$ cat src/rtl/cmd_sequencer.sv
// cmd_sequencer: buffers 8-bit commands from a valid/ready stream and replays
// them as single-cycle register writes into signal_generator. The address
// field is cmd[7:5] and the payload is cmd[4:0]. Address 3'b111 is a timed
// WAIT of payload*WAIT_TICK cycles.
// Optional build macro CMD_SEQUENCER_FLUSH_EN adds a synchronous flush input.
//
// state  | meaning
// -------+------------------------------------------------------------
// IDLE   | ready to pop the FIFO head
// STROBE | write_strobe is high for this single cycle
// GAP    | enforced idle spacing after a strobe (STROBE_GAP cycles)
// WAIT   | timed WAIT command in progress (n*WAIT_TICK cycles)
module cmd_sequencer #(
    parameter int FIFO_DEPTH = 4,
    parameter int WAIT_TICK  = 256,
    parameter int STROBE_GAP = 1
) (
    input  logic                          clk,
    input  logic                          rst,
`ifdef CMD_SEQUENCER_FLUSH_EN
    input  logic                          flush,
`endif
    input  logic                          cmd_valid,
    input  logic [7:0]                    cmd_data,
    output logic                          cmd_ready,
    output logic                          write_strobe,
    output logic [2:0]                    address,
    output logic [4:0]                    data,
    output logic                          busy,
    output logic [$clog2(FIFO_DEPTH):0]   fifo_level
);

    localparam int AW = $clog2(FIFO_DEPTH);
    localparam int LW = AW + 1;
    // Sized so a WAIT with n=31 fits; the GAP count shares this counter.
    localparam int CW = $clog2(31 * WAIT_TICK + 1);

    localparam logic [1:0] ST_IDLE   = 2'd0;
    localparam logic [1:0] ST_STROBE = 2'd1;
    localparam logic [1:0] ST_GAP    = 2'd2;
    localparam logic [1:0] ST_WAIT   = 2'd3;

    localparam logic [CW-1:0] GAP_LOAD = (STROBE_GAP > 0) ? CW'(STROBE_GAP - 1) : '0;

    logic [7:0]    fifoMem [FIFO_DEPTH];
    logic [AW-1:0] wrPtr;
    logic [AW-1:0] rdPtr;
    logic [LW-1:0] level;
    logic [1:0]    state;
    logic [CW-1:0] count;
    logic          flushNow;
    logic          push;
    logic          pop;
    logic [7:0]    headCmd;
    logic [CW-1:0] waitLoad;

`ifdef CMD_SEQUENCER_FLUSH_EN
    assign flushNow = flush;
`else
    assign flushNow = 1'b0;
`endif

    // ready depends only on the registered occupancy, so a full FIFO refuses
    // a push even when the FSM pops in the same cycle
    assign cmd_ready  = (level != LW'(FIFO_DEPTH));
    assign push       = cmd_valid && cmd_ready && !flushNow;
    assign pop        = (state == ST_IDLE) && (level != '0) && !flushNow;
    assign headCmd    = fifoMem[rdPtr];
    assign waitLoad   = CW'(headCmd[4:0]) * CW'(WAIT_TICK) - CW'(1);
    assign busy       = (level != '0) || (state != ST_IDLE);
    assign fifo_level = level;

    // FIFO storage; contents need no reset because occupancy guards reads
    always_ff @(posedge clk) begin
        if (push) begin
            fifoMem[wrPtr] <= cmd_data;
        end
    end

    // FIFO pointers and occupancy; pointers wrap naturally at power-of-two depth
    always_ff @(posedge clk or posedge rst) begin
        if (rst) begin
            wrPtr <= '0;
            rdPtr <= '0;
            level <= '0;
        end else if (flushNow) begin
            wrPtr <= '0;
            rdPtr <= '0;
            level <= '0;
        end else begin
            if (push) begin
                wrPtr <= wrPtr + AW'(1);
            end
            if (pop) begin
                rdPtr <= rdPtr + AW'(1);
            end
            level <= level + LW'(push) - LW'(pop);
        end
    end

    // Command execution FSM with the shared GAP/WAIT down-counter
    always_ff @(posedge clk or posedge rst) begin
        if (rst) begin
            state        <= ST_IDLE;
            count        <= '0;
            write_strobe <= 1'b0;
            address      <= '0;
            data         <= '0;
        end else begin
            case (state)
                ST_IDLE: begin
                    if (pop) begin
                        if (headCmd[7:5] != 3'b111) begin
                            address      <= headCmd[7:5];
                            data         <= headCmd[4:0];
                            write_strobe <= 1'b1;
                            state        <= ST_STROBE;
                        end else if (headCmd[4:0] != 5'd0) begin
                            count <= waitLoad;
                            state <= ST_WAIT;
                        end
                    end
                end
                ST_STROBE: begin
                    write_strobe <= 1'b0;
                    if (flushNow || (STROBE_GAP == 0)) begin
                        state <= ST_IDLE;
                    end else begin
                        count <= GAP_LOAD;
                        state <= ST_GAP;
                    end
                end
                ST_GAP, ST_WAIT: begin
                    if (flushNow || (count == '0)) begin
                        state <= ST_IDLE;
                    end else begin
                        count <= count - CW'(1);
                    end
                end
                default: begin
                    state        <= ST_IDLE;
                    write_strobe <= 1'b0;
                end
            endcase
        end
    end

endmodule

$ cat config.mk
export PLATFORM = ihp-sg13g2
export DESIGN_NAME = cmd_sequencer
export DESIGN_NICKNAME = d
export VERILOG_FILES = /design/src/rtl/cmd_sequencer.sv
export SDC_FILE = /design/constraint.sdc
export NUM_CORES = 1
export LEC_CHECK = 0
export ABC_CLOCK_PERIOD_IN_PS = 4200
export BUFFER_PORTS_ARGS = -buffer_cell sg13g2_buf_1
export CAP_MARGIN = 10
export CORE_MARGIN = 20
export CORE_UTILIZATION = 55
export CTS_BUF_LIST = sg13g2_buf_8
export DETAILED_ROUTE_END_ITERATION = 10
export GPL_TIMING_DRIVEN = 0
export MAX_ROUTING_LAYER = Metal4
export PLACE_DENSITY = 0.77
export RECOVER_POWER = 25
export SYNTH_ARGS = -nofsm -noshare
export SYNTH_HDL_FRONTEND = slang
export SYNTH_SLANG_ARGS = --single-unit
export TNS_END_PERCENT = 100
$ cat constraint.sdc
create_clock -name clk -period 4.2 [get_ports clk]
set_input_delay 1.26 -clock clk [delete_from_list [all_inputs] [get_ports clk]]
set_output_delay 1.26 -clock clk [all_outputs]
set_load 0.01 [all_outputs]
==> run metrics, run 1 <==
status finished, violations left; failing checks max-fanout violations; Sw Share 0.228; Iter 0 DRT Violations 87; reg2reg end count[8]; max frequency 417 MHz; CP Capture Type output pin; worst flop-to-flop path startpoint rdPtr[0]; PostCTS Resize Cnt 0; distinct cell type count after synthesis 33; Inserted Clock Buffers 17; Psw 0.000540 W; H-Tree Depth 4; WL final 8640 µm; Final #Nets 344; Die ar. 19400 µm²; WHS Path Cells 2; startpoint types flip-flop; Lkg Pwr 232 nW; RePlAce Congestion 0.590; final period utilization 0.571; Post-DRT Antenna Nets 0; Root Buffer buf_8; GRT Metal2 Usage 0.175; area of the core 9340 µm²; R2R Setup Slk 1.96 ns; number of global-route vias before repair 2148; # diodes 0; routed vias 2055; clock skew 0.00588 ns; P per Cell Area 378 nW/µm²; post-synthesis register bit count 63; largest net degree at the start of global routing 17; measured slew at the worst slew-check pin 0.440 ns; post-layout power 0.00237 W; Post-Syn Instances 247; Tap Cells 0; max-fanout violation count 1; port bufs 24; setup_tns 0 ns; clock share of power 0.192; Horiz. Die Dim 139 µm; via/cell ratio 6.19; Pre-Repair DR Iteration Count 4; Tmin final 2.40 ns; Metal3 Use GR 0.0949; Synth area leader dfrbpq_1; Max IR drop VDD 3.40 mV; Avg Inst Size Synth 22.0 µm²; Seq/Total Area, Yosys 0.568; CP Data Arrival Time 1.14 ns; Worst Path Required 2.94 ns; endpoints failing hold 0; DPL Wire Length 6440 µm; yosys warns 1; crit path kind flip-flop to output pin; gr busiest metal Metal2; worst hold slack 0.277 ns; relative slew slack 0.824; clk slew on worst S/H paths 0.03 ns; # setup viols final 0; Worst Hold Class flip-flop to flip-flop; top-area cell type share of the netlist area 0.568; Total GRT Usage 0.0903; total gr overflow 0; TritonCTS clock tree done; Power Internal 0.00183 W; Chip Height 139 µm; Initial Utilization 0.582; max cap viols 0; Setup Buffers After CTS 0; Clock Latency Late Sink 0.22 ns; initial antenna violation count 0; cts hold-fix bufs 0; RSZ-0062 raised after global routing no; DRC Markers 0; # rows 25; Max FO, Critical Path 8; first-pass GRT wire length 13800 µm; R2R cell count 11; clk buf depth 2; Metal4 Usage GRT 0; clock sink count 63; Syn-to-layout area delta 15.5%; Crit. Startpoint state[1]; average routed wire per standard cell 26.0 µm; Combinational Power Share 0.249; top cells by area, synth dfrbpq_1, mux2_1, mux4_1; share of layout cells above drive strength 1 0.0813; Critical Path Sink busy; Slew Limit Fails 0; Boundary Pins 25; Seq pwr share 0.559; Synth Flop Type dfrbpq_1; cell area after synthesis 5430 µm²
worst max-delay path: stages, from the launching register on:
cell      delay, ns
dfrbpq_1       0.18
buf_1          0.09
buf_1          0.15
nor2_1         0.29
nand2_1        0.10
buf_1          0.11
flip-flops by register name, indices dropped and copies added (netlist names):
register,flops
data,5
fifoMem,32
count,13
rdPtr,2
wrPtr,2
address,3
fifo_level,3
write_strobe,1
state,2
cell usage after synthesis, drive strengths merged, types with 4 or more instances:
library cell and number:
inv 18, nor3 9, mux4 8, nand2 15
nand3 7, a221oi 5, dfrbpq 63, a22oi 7
or2 4, o21ai 17, a21oi 7, buf 9
xnor2 9, nor2 12, nor2b 5, mux2 38
how the worst min path moves through the flow:
stage | to | start
after floorplan | count[8] | count[8]
after global placement | data[0] | data[0]
after detailed placement | data[0] | data[0]
after CTS | data[0] | data[0]
after global routing | data[0] | data[0]
final | data[0] | data[0]
metal layers:
metal,up-vias,wire [µm]
Metal1,1070,-
Metal2,949,4910
Metal5,-,0
Metal4,0,187
Metal3,36,3530
cell families after synthesis:
kind of cell    after synthesis  share of synthesized area
mux                          46                      0.184
xor+xnor                     11                     0.0294
compound gates               37                     0.0697
other cells                   1                    0.00134
buf+inv                      27                     0.0464
flops                        63                      0.568
simple gates                 62                      0.102
through the flow:
| step | util | instance area (µm²) | std cells | setup slack, ns |
|---|---|---|---|---|
| 2_1_floorplan | - | 5660 | 278 | 2.20 |
| 3_3_place_gp | 0.624 | 5830 | 302 | 1.91 |
| 3_5_place_dp | 0.634 | 5920 | 314 | 1.93 |
| 4_1_cts | 0.677 | 6330 | 332 | 1.80 |
| 5_1_grt | 0.672 | 6280 | 332 | 1.72 |
| 6_report | 0.672 | 6280 | 332 | 1.80 |
power by group through the flow:
stage	combinational (W)	sequential [W]	clock (W)
after floorplan	0.000473	0.00131	0
after global placement	0.000578	0.00133	0
after detailed placement	0.000607	0.00134	0
after CTS	0.000612	0.00133	0.000463
after global routing	0.000644	0.00135	0.000482
final	0.000590	0.00133	0.000454
placed cells by master (no fill, tap or decap), drive strengths merged:
cell type | Yosys | layout
nor4 | 3 | 3
nand2 | 15 | 15
nor2 | 12 | 12
tiehi | 1 | 32
dfrbpq | 63 | 63
a21oi | 7 | 7
nand3 | 7 | 7
xnor2 | 9 | 9
nor3 | 9 | 9
nand2b | 3 | 3
or2 | 4 | 4
nand3b | 1 | 1
a221oi | 5 | 5
nor2b | 5 | 5
inv | 18 | 19
and2 | 2 | 2
o21ai | 17 | 17
mux2 | 38 | 38
mux4 | 8 | 8
a21o | 1 | 1
nand4 | 1 | 1
buf | 9 | 62
xor2 | 2 | 2
a22oi | 7 | 7
layout make-up:
cell class	count	area (µm²)
sequential	63	3090
fill	429	3070
multi-input combinational	156	2080
clock buffer	17	401
timing repair buffer	36	261
tie	32	232
buffer	9	103
inverter	18	103
clock inverter	1	5.44
No activity file was read; power rests on OpenSTA's default activity.
==> run 2: changes to the inputs <==
--- a/config.mk
+++ b/config.mk
@@ -5,7 +5,7 @@
 export SDC_FILE = /design/constraint.sdc
 export NUM_CORES = 1
 export LEC_CHECK = 0
-export ABC_CLOCK_PERIOD_IN_PS = 4200
+export ABC_CLOCK_PERIOD_IN_PS = 2290
 export BUFFER_PORTS_ARGS = -buffer_cell sg13g2_buf_1
 export CAP_MARGIN = 10
 export CORE_MARGIN = 20
==> constraint.sdc (replaced) <==
create_clock -name clk -period 2.29 [get_ports clk]
set_input_delay 0.687 -clock clk [delete_from_list [all_inputs] [get_ports clk]]
set_output_delay 0.687 -clock clk [all_outputs]
set_load 0.01 [all_outputs]
==> run 2 against run 1 <==
  * The flow still finishes with violations (max-fanout violations)
  * Setup slack lost 1.7 ns
  * Flip-flop and latch count stayed put
  * Routed wire length decreased by 0.30%
  * Global-route usage unchanged
  * Register-to-register slack got worse by 1.8 ns
  * Critical path depth up 6
  * Sequential power is 83% higher
  * Combinational power is 88% higher
  * Cell area grew 0.78%
  * Worst hold slack about the same
  * Sequential share of layout area decreased by 0.38 points
  * Final cell count is the same
  * Critical endpoint is now count[8]
  * Largest power group unchanged
==> run metrics, run 2 (same netlist as run 1, synthesis figures left out) <==
R2R cell count 11; final period utilization 0.944; CP Data Arrival Time 2.24 ns; relative slew slack 0.824; number of global-route vias before repair 2148; RePlAce Congestion 0.590; Setup WS pre-CTS 0.146 ns; PostCTS Resize Cnt 0; Core Util, Final 0.677; Setup Buffers After CTS 0; DRT Metal2 WL 4750 µm; Horiz. Die Dim 139 µm; Worst Path Required 2.37 ns; Lkg Pwr 231 nW; clk slew on worst S/H paths 0.03 ns; # rows 25; max FFs per register 32; max cap viols 0; cts hold-fix bufs 0; Metal3 routed WL 3530 µm; crit path kind flip-flop to flip-flop; H-Tree Depth 4; Finished Layout Cells 332; Setup WS post-layout 0.129 ns; register bank with the most flops fifoMem; clk buf depth 2; largest net degree at the start of global routing 17; clock skew 0.00617 ns; Post-DRT Antenna Nets 0; P per Cell Area 692 nW/µm²; Inserted Clock Buffers 17; Worst Hold Class flip-flop to flip-flop; Max FO, Critical Path 8; endpoints failing hold 0; TritonCTS clock tree done; Metal4 Usage GRT 0; CP Capture Type flip-flop; Total GRT Usage 0.0903; DRC Markers 0; max-fanout violation count 1; Critical Path Sink count[8]; startpoint types flip-flop; top flop regs fifoMem x32, count x13, data x5; routed vias 2058; share of layout cells above drive strength 1 0.0904; worst flop-to-flop path startpoint rdPtr[0]; # diodes 0; Chip Height 139 µm; Iter 0 DRT Violations 109; average routed wire per standard cell 25.9 µm; port bufs 24; Clock Latency Late Sink 0.22 ns; measured slew at the worst slew-check pin 0.442 ns; setup_tns 0 ns; R2R Setup Slk 0.13 ns; Metal3 Use GR 0.0949; reg2reg end count[8]; Initial Utilization 0.582; GRT Metal2 Usage 0.175; initial antenna violation count 0; Root Buffer buf_8; Filler Cells Inserted 424; Final #Nets 344; Inst Count DP 314; Crit. Startpoint rdPtr[0]; Die ar. 19400 µm²; failing checks max-fanout violations; Syn-to-layout area delta 16.4%; # setup viols final 0; Pre-Repair DR Iteration Count 4; via/cell ratio 6.20; clock sink count 63; Tap Cells 0; WL final 8610 µm; commonest non-fill, non-tap cell in the layout dfrbpq_1; max frequency 463 MHz; first-pass GRT wire length 13800 µm; DPL Wire Length 6440 µm; gr busiest metal Metal2; Slew Limit Fails 0; total gr overflow 0; most frequent cells in the layout dfrbpq_1, buf_1, mux2_1; RSZ-0062 raised after global routing no; area of the core 9340 µm²; Boundary Pins 25; status finished, violations left; Max IR drop VDD 6.17 mV; Metal4 wire len 327 µm; Tmin final 2.16 ns
[run 2: cell types whose count changed in the layout (fill, tap and decap cells not counted)]
| cell | previous run | this run |
|---|---|---|
| buf_4 | 3 | 4 |
| buf_1 | 41 | 39 |
| nor2_2 | 0 | 1 |
| buf_16 | 0 | 1 |
| nor2_1 | 12 | 11 |
[run 2: power breakdown]
group          internal [W]  total [W]  switching, W
combinational      0.000640    0.00111      0.000470
clock              0.000539   0.000834      0.000295
sequential          0.00221    0.00244      0.000228
total               0.00339    0.00438      0.000993
[run 2: worst min path at each step]
stage                    end  cells past startpoint     start  slack, ns
floorplan           count[8]                      2  count[8]       0.28
finish               data[0]                      2   data[0]       0.28
detailed placement   data[0]                      2   data[0]       0.27
global route         data[0]                      2   data[0]       0.30
CTS                  data[0]                      2   data[0]       0.28
global placement     data[0]                      2   data[0]       0.27
[run 2: final cells by class]
class | count | area (µm²) | share of cell area
Buffer | 9 | 149 | 0.0235
Tie cell | 32 | 232 | 0.0367
Sequential cell | 63 | 3090 | 0.488
Clock inverter | 1 | 5.44 | 0.000860
Multi-Input combinational cell | 156 | 2090 | 0.330
Clock buffer | 17 | 401 | 0.0634
Inverter | 18 | 103 | 0.0163
Timing Repair Buffer | 36 | 261 | 0.0413
[run 2: worst max-delay path: stages, from the launching register on]
cell      delay, ns
dfrbpq_1       0.21
buf_16         0.09
buf_1          0.31
mux4_1         0.40
nor4_2         0.25
nand2b_2       0.09
a22oi_1        0.10
buf_4          0.15
buf_8          0.08
buf_1          0.16
o21ai_1        0.12
o21ai_1        0.06
[run 2: stage by stage]
stage	area, µm²	power, W	hold slack, ns
final	6330	0.00438	0.277
after global routing	6330	0.00458	0.297
after CTS	6330	0.00441	0.282
after detailed placement	5920	0.00356	0.274
after global placement	5830	0.00350	0.271
after floorplan	5660	0.00326	0.281
[run 2: metal layers]
metal / vias up / part of all wire
Metal1: 1073 / -
Metal5: - / 0
Metal3: 51 / 0.41
Metal4: 0 / 0.038
Metal2: 934 / 0.55
==> run 3: changes to the inputs <==
--- a/config.mk
+++ b/config.mk
@@ -8,6 +8,7 @@
 export ABC_CLOCK_PERIOD_IN_PS = 2290
 export BUFFER_PORTS_ARGS = -buffer_cell sg13g2_buf_1
 export CAP_MARGIN = 10
+export CORE_ASPECT_RATIO = 1.75
 export CORE_MARGIN = 20
 export CORE_UTILIZATION = 55
 export CTS_BUF_LIST = sg13g2_buf_8
==> run 3 against run 2 <==
  * The run still ends with max-fanout violations unresolved
  * Power shrank 0.11%
  * Routed wire length up 1.2%
  * Sequential power about the same
  * Non-clock buffer count is the same
  * Sequential share of layout area about the same
  * Via count fell by 3.2%
  * Clock power barely moved
  * Maximum frequency rose by 2.3%
  * Combinational power about the same
  * Critical path type unchanged
  * Largest cell class unchanged
  * Largest power group unchanged
==> run metrics, run 3 (same netlist as run 1, synthesis figures left out) <==
average routed wire per standard cell 26.2 µm; max frequency 473 MHz; Psw 0.000989 W; Chip Height 171 µm; Tmin final 2.11 ns; failing checks max-fanout violations; # diodes 0; setup_tns 0 ns; port bufs 24; Metal3 Use GR 0.0808; Horiz. Die Dim 115 µm; Tap Cells 0; Pre-Repair DR Iteration Count 4; Worst Path Required 2.38 ns; final period utilization 0.922; GRT Metal2 Usage 0.201; Sw Share 0.226; routed vias 1993; max FFs per register 32; crit path kind flip-flop to flip-flop; measured slew at the worst slew-check pin 0.453 ns; total gr overflow 0; Initial Utilization 0.565; clk slew on worst S/H paths 0.03 ns; Syn-to-layout area delta 16.4%; clk buf depth 2; top flop regs fifoMem x32, count x13, data x5; cts hold-fix bufs 0; Setup Buffers After CTS 0; R2R Setup Slk 0.18 ns; relative slew slack 0.819; CP Data Arrival Time 2.20 ns; Post-DRT Antenna Nets 0; Lkg Pwr 244 nW; commonest non-fill, non-tap cell in the layout dfrbpq_1; PostCTS Resize Cnt 0; Total GRT Usage 0.0934; number of global-route vias before repair 2044; area of the core 9620 µm²; DRC Markers 0; status finished, violations left; WL final 8710 µm; first-pass GRT wire length 13700 µm; endpoints failing hold 0; Filler Cells Inserted 478; initial antenna violation count 0; # rows 34; RSZ-0062 raised after global routing no; CP Capture Type flip-flop; Boundary Pins 25; Metal4 Usage GRT 0.00241; via/cell ratio 6.00; max-fanout violation count 1; Seq pwr share 0.557; Slew Limit Fails 0; DPL Wire Length 6750 µm; Max IR drop VDD 5.29 mV; Inserted Clock Buffers 17; Worst Hold Class flip-flop to flip-flop; Clock Latency Late Sink 0.22 ns; Iter 0 DRT Violations 97; Core Util, Final 0.657; max cap viols 0; Final #Nets 344; clock skew 0.00196 ns; RePlAce Congestion 0.588; clock share of power 0.190; H-Tree Depth 4; # setup viols final 0; Combinational Power Share 0.253; Power Internal 0.00339 W; clock sink count 63; startpoint types flip-flop; largest net degree at the start of global routing 17; Root Buffer buf_8; P per Cell Area 692 nW/µm²; Max FO, Critical Path 8; TritonCTS clock tree done; register bank with the most flops fifoMem; most frequent cells in the layout dfrbpq_1, buf_1, mux2_1; gr busiest metal Metal2; Die ar. 19700 µm²; share of layout cells above drive strength 1 0.0873; post-layout power 0.00438 W
## run 3: cell count changes in the layout (fill, tap and decap cells not counted)
cell    delta
nor2_1     +1
nor2_2     -1
## run 3: worst max-delay path, stage by stage, from the launching register on
cell	delay (ns)
dfrbpq_1	0.21
buf_16	0.09
buf_1	0.29
mux4_1	0.40
nor4_2	0.26
nand2b_2	0.09
a22oi_1	0.09
buf_4	0.14
buf_8	0.08
buf_1	0.17
o21ai_1	0.11
o21ai_1	0.05
## run 3: metal layers
layer   routed length (µm)  vias to the layer above
Metal2                5450                      875
Metal5                   0                        -
Metal3                2880                       40
Metal1                   -                     1078
Metal4                 380                        0
## run 3: worst paths after layout
kind	start	end	cells past startpoint
setup reg to reg	rdPtr[0]	count[8]	11
min in group asynchronous	rst	state[1]	3
hold / removal	data[0]	data[0]	2
max in group asynchronous	rst	wrPtr[0]	5
hold reg to reg	data[0]	data[0]	2
setup / recovery	rdPtr[0]	count[8]	11
## run 3: power groups by stage
stage | combinational (W) | clock [W] | sequential [W]
after floorplan | 0.000867 | 0 | 0.00240
after global placement | 0.00107 | 0 | 0.00244
after detailed placement | 0.00112 | 0 | 0.00245
after CTS | 0.00112 | 0.000844 | 0.00244
after global routing | 0.00121 | 0.000886 | 0.00249
final | 0.00111 | 0.000831 | 0.00244
## run 3: area by class of cell
type,count,area [µm²],area share
inverter,18,103,0.0164
timing repair buffer,36,261,0.0413
clock buffer,17,401,0.0634
multi-input combinational,156,2080,0.330
sequential,63,3090,0.488
buffer,9,149,0.0235
tie,32,232,0.0367
clock inverter,1,5.44,0.000861
## run 3: metrics by stage
step	worst slack, ns	cells	area [µm²]	hold slack, ns
2_1_floorplan	0.859	278	5660	0.281
3_3_place_gp	0.580	302	5830	0.275
3_5_place_dp	0.174	314	5920	0.280
4_1_cts	0.156	332	6330	0.287
5_1_grt	0.0333	332	6320	0.307
6_report	0.178	332	6320	0.285
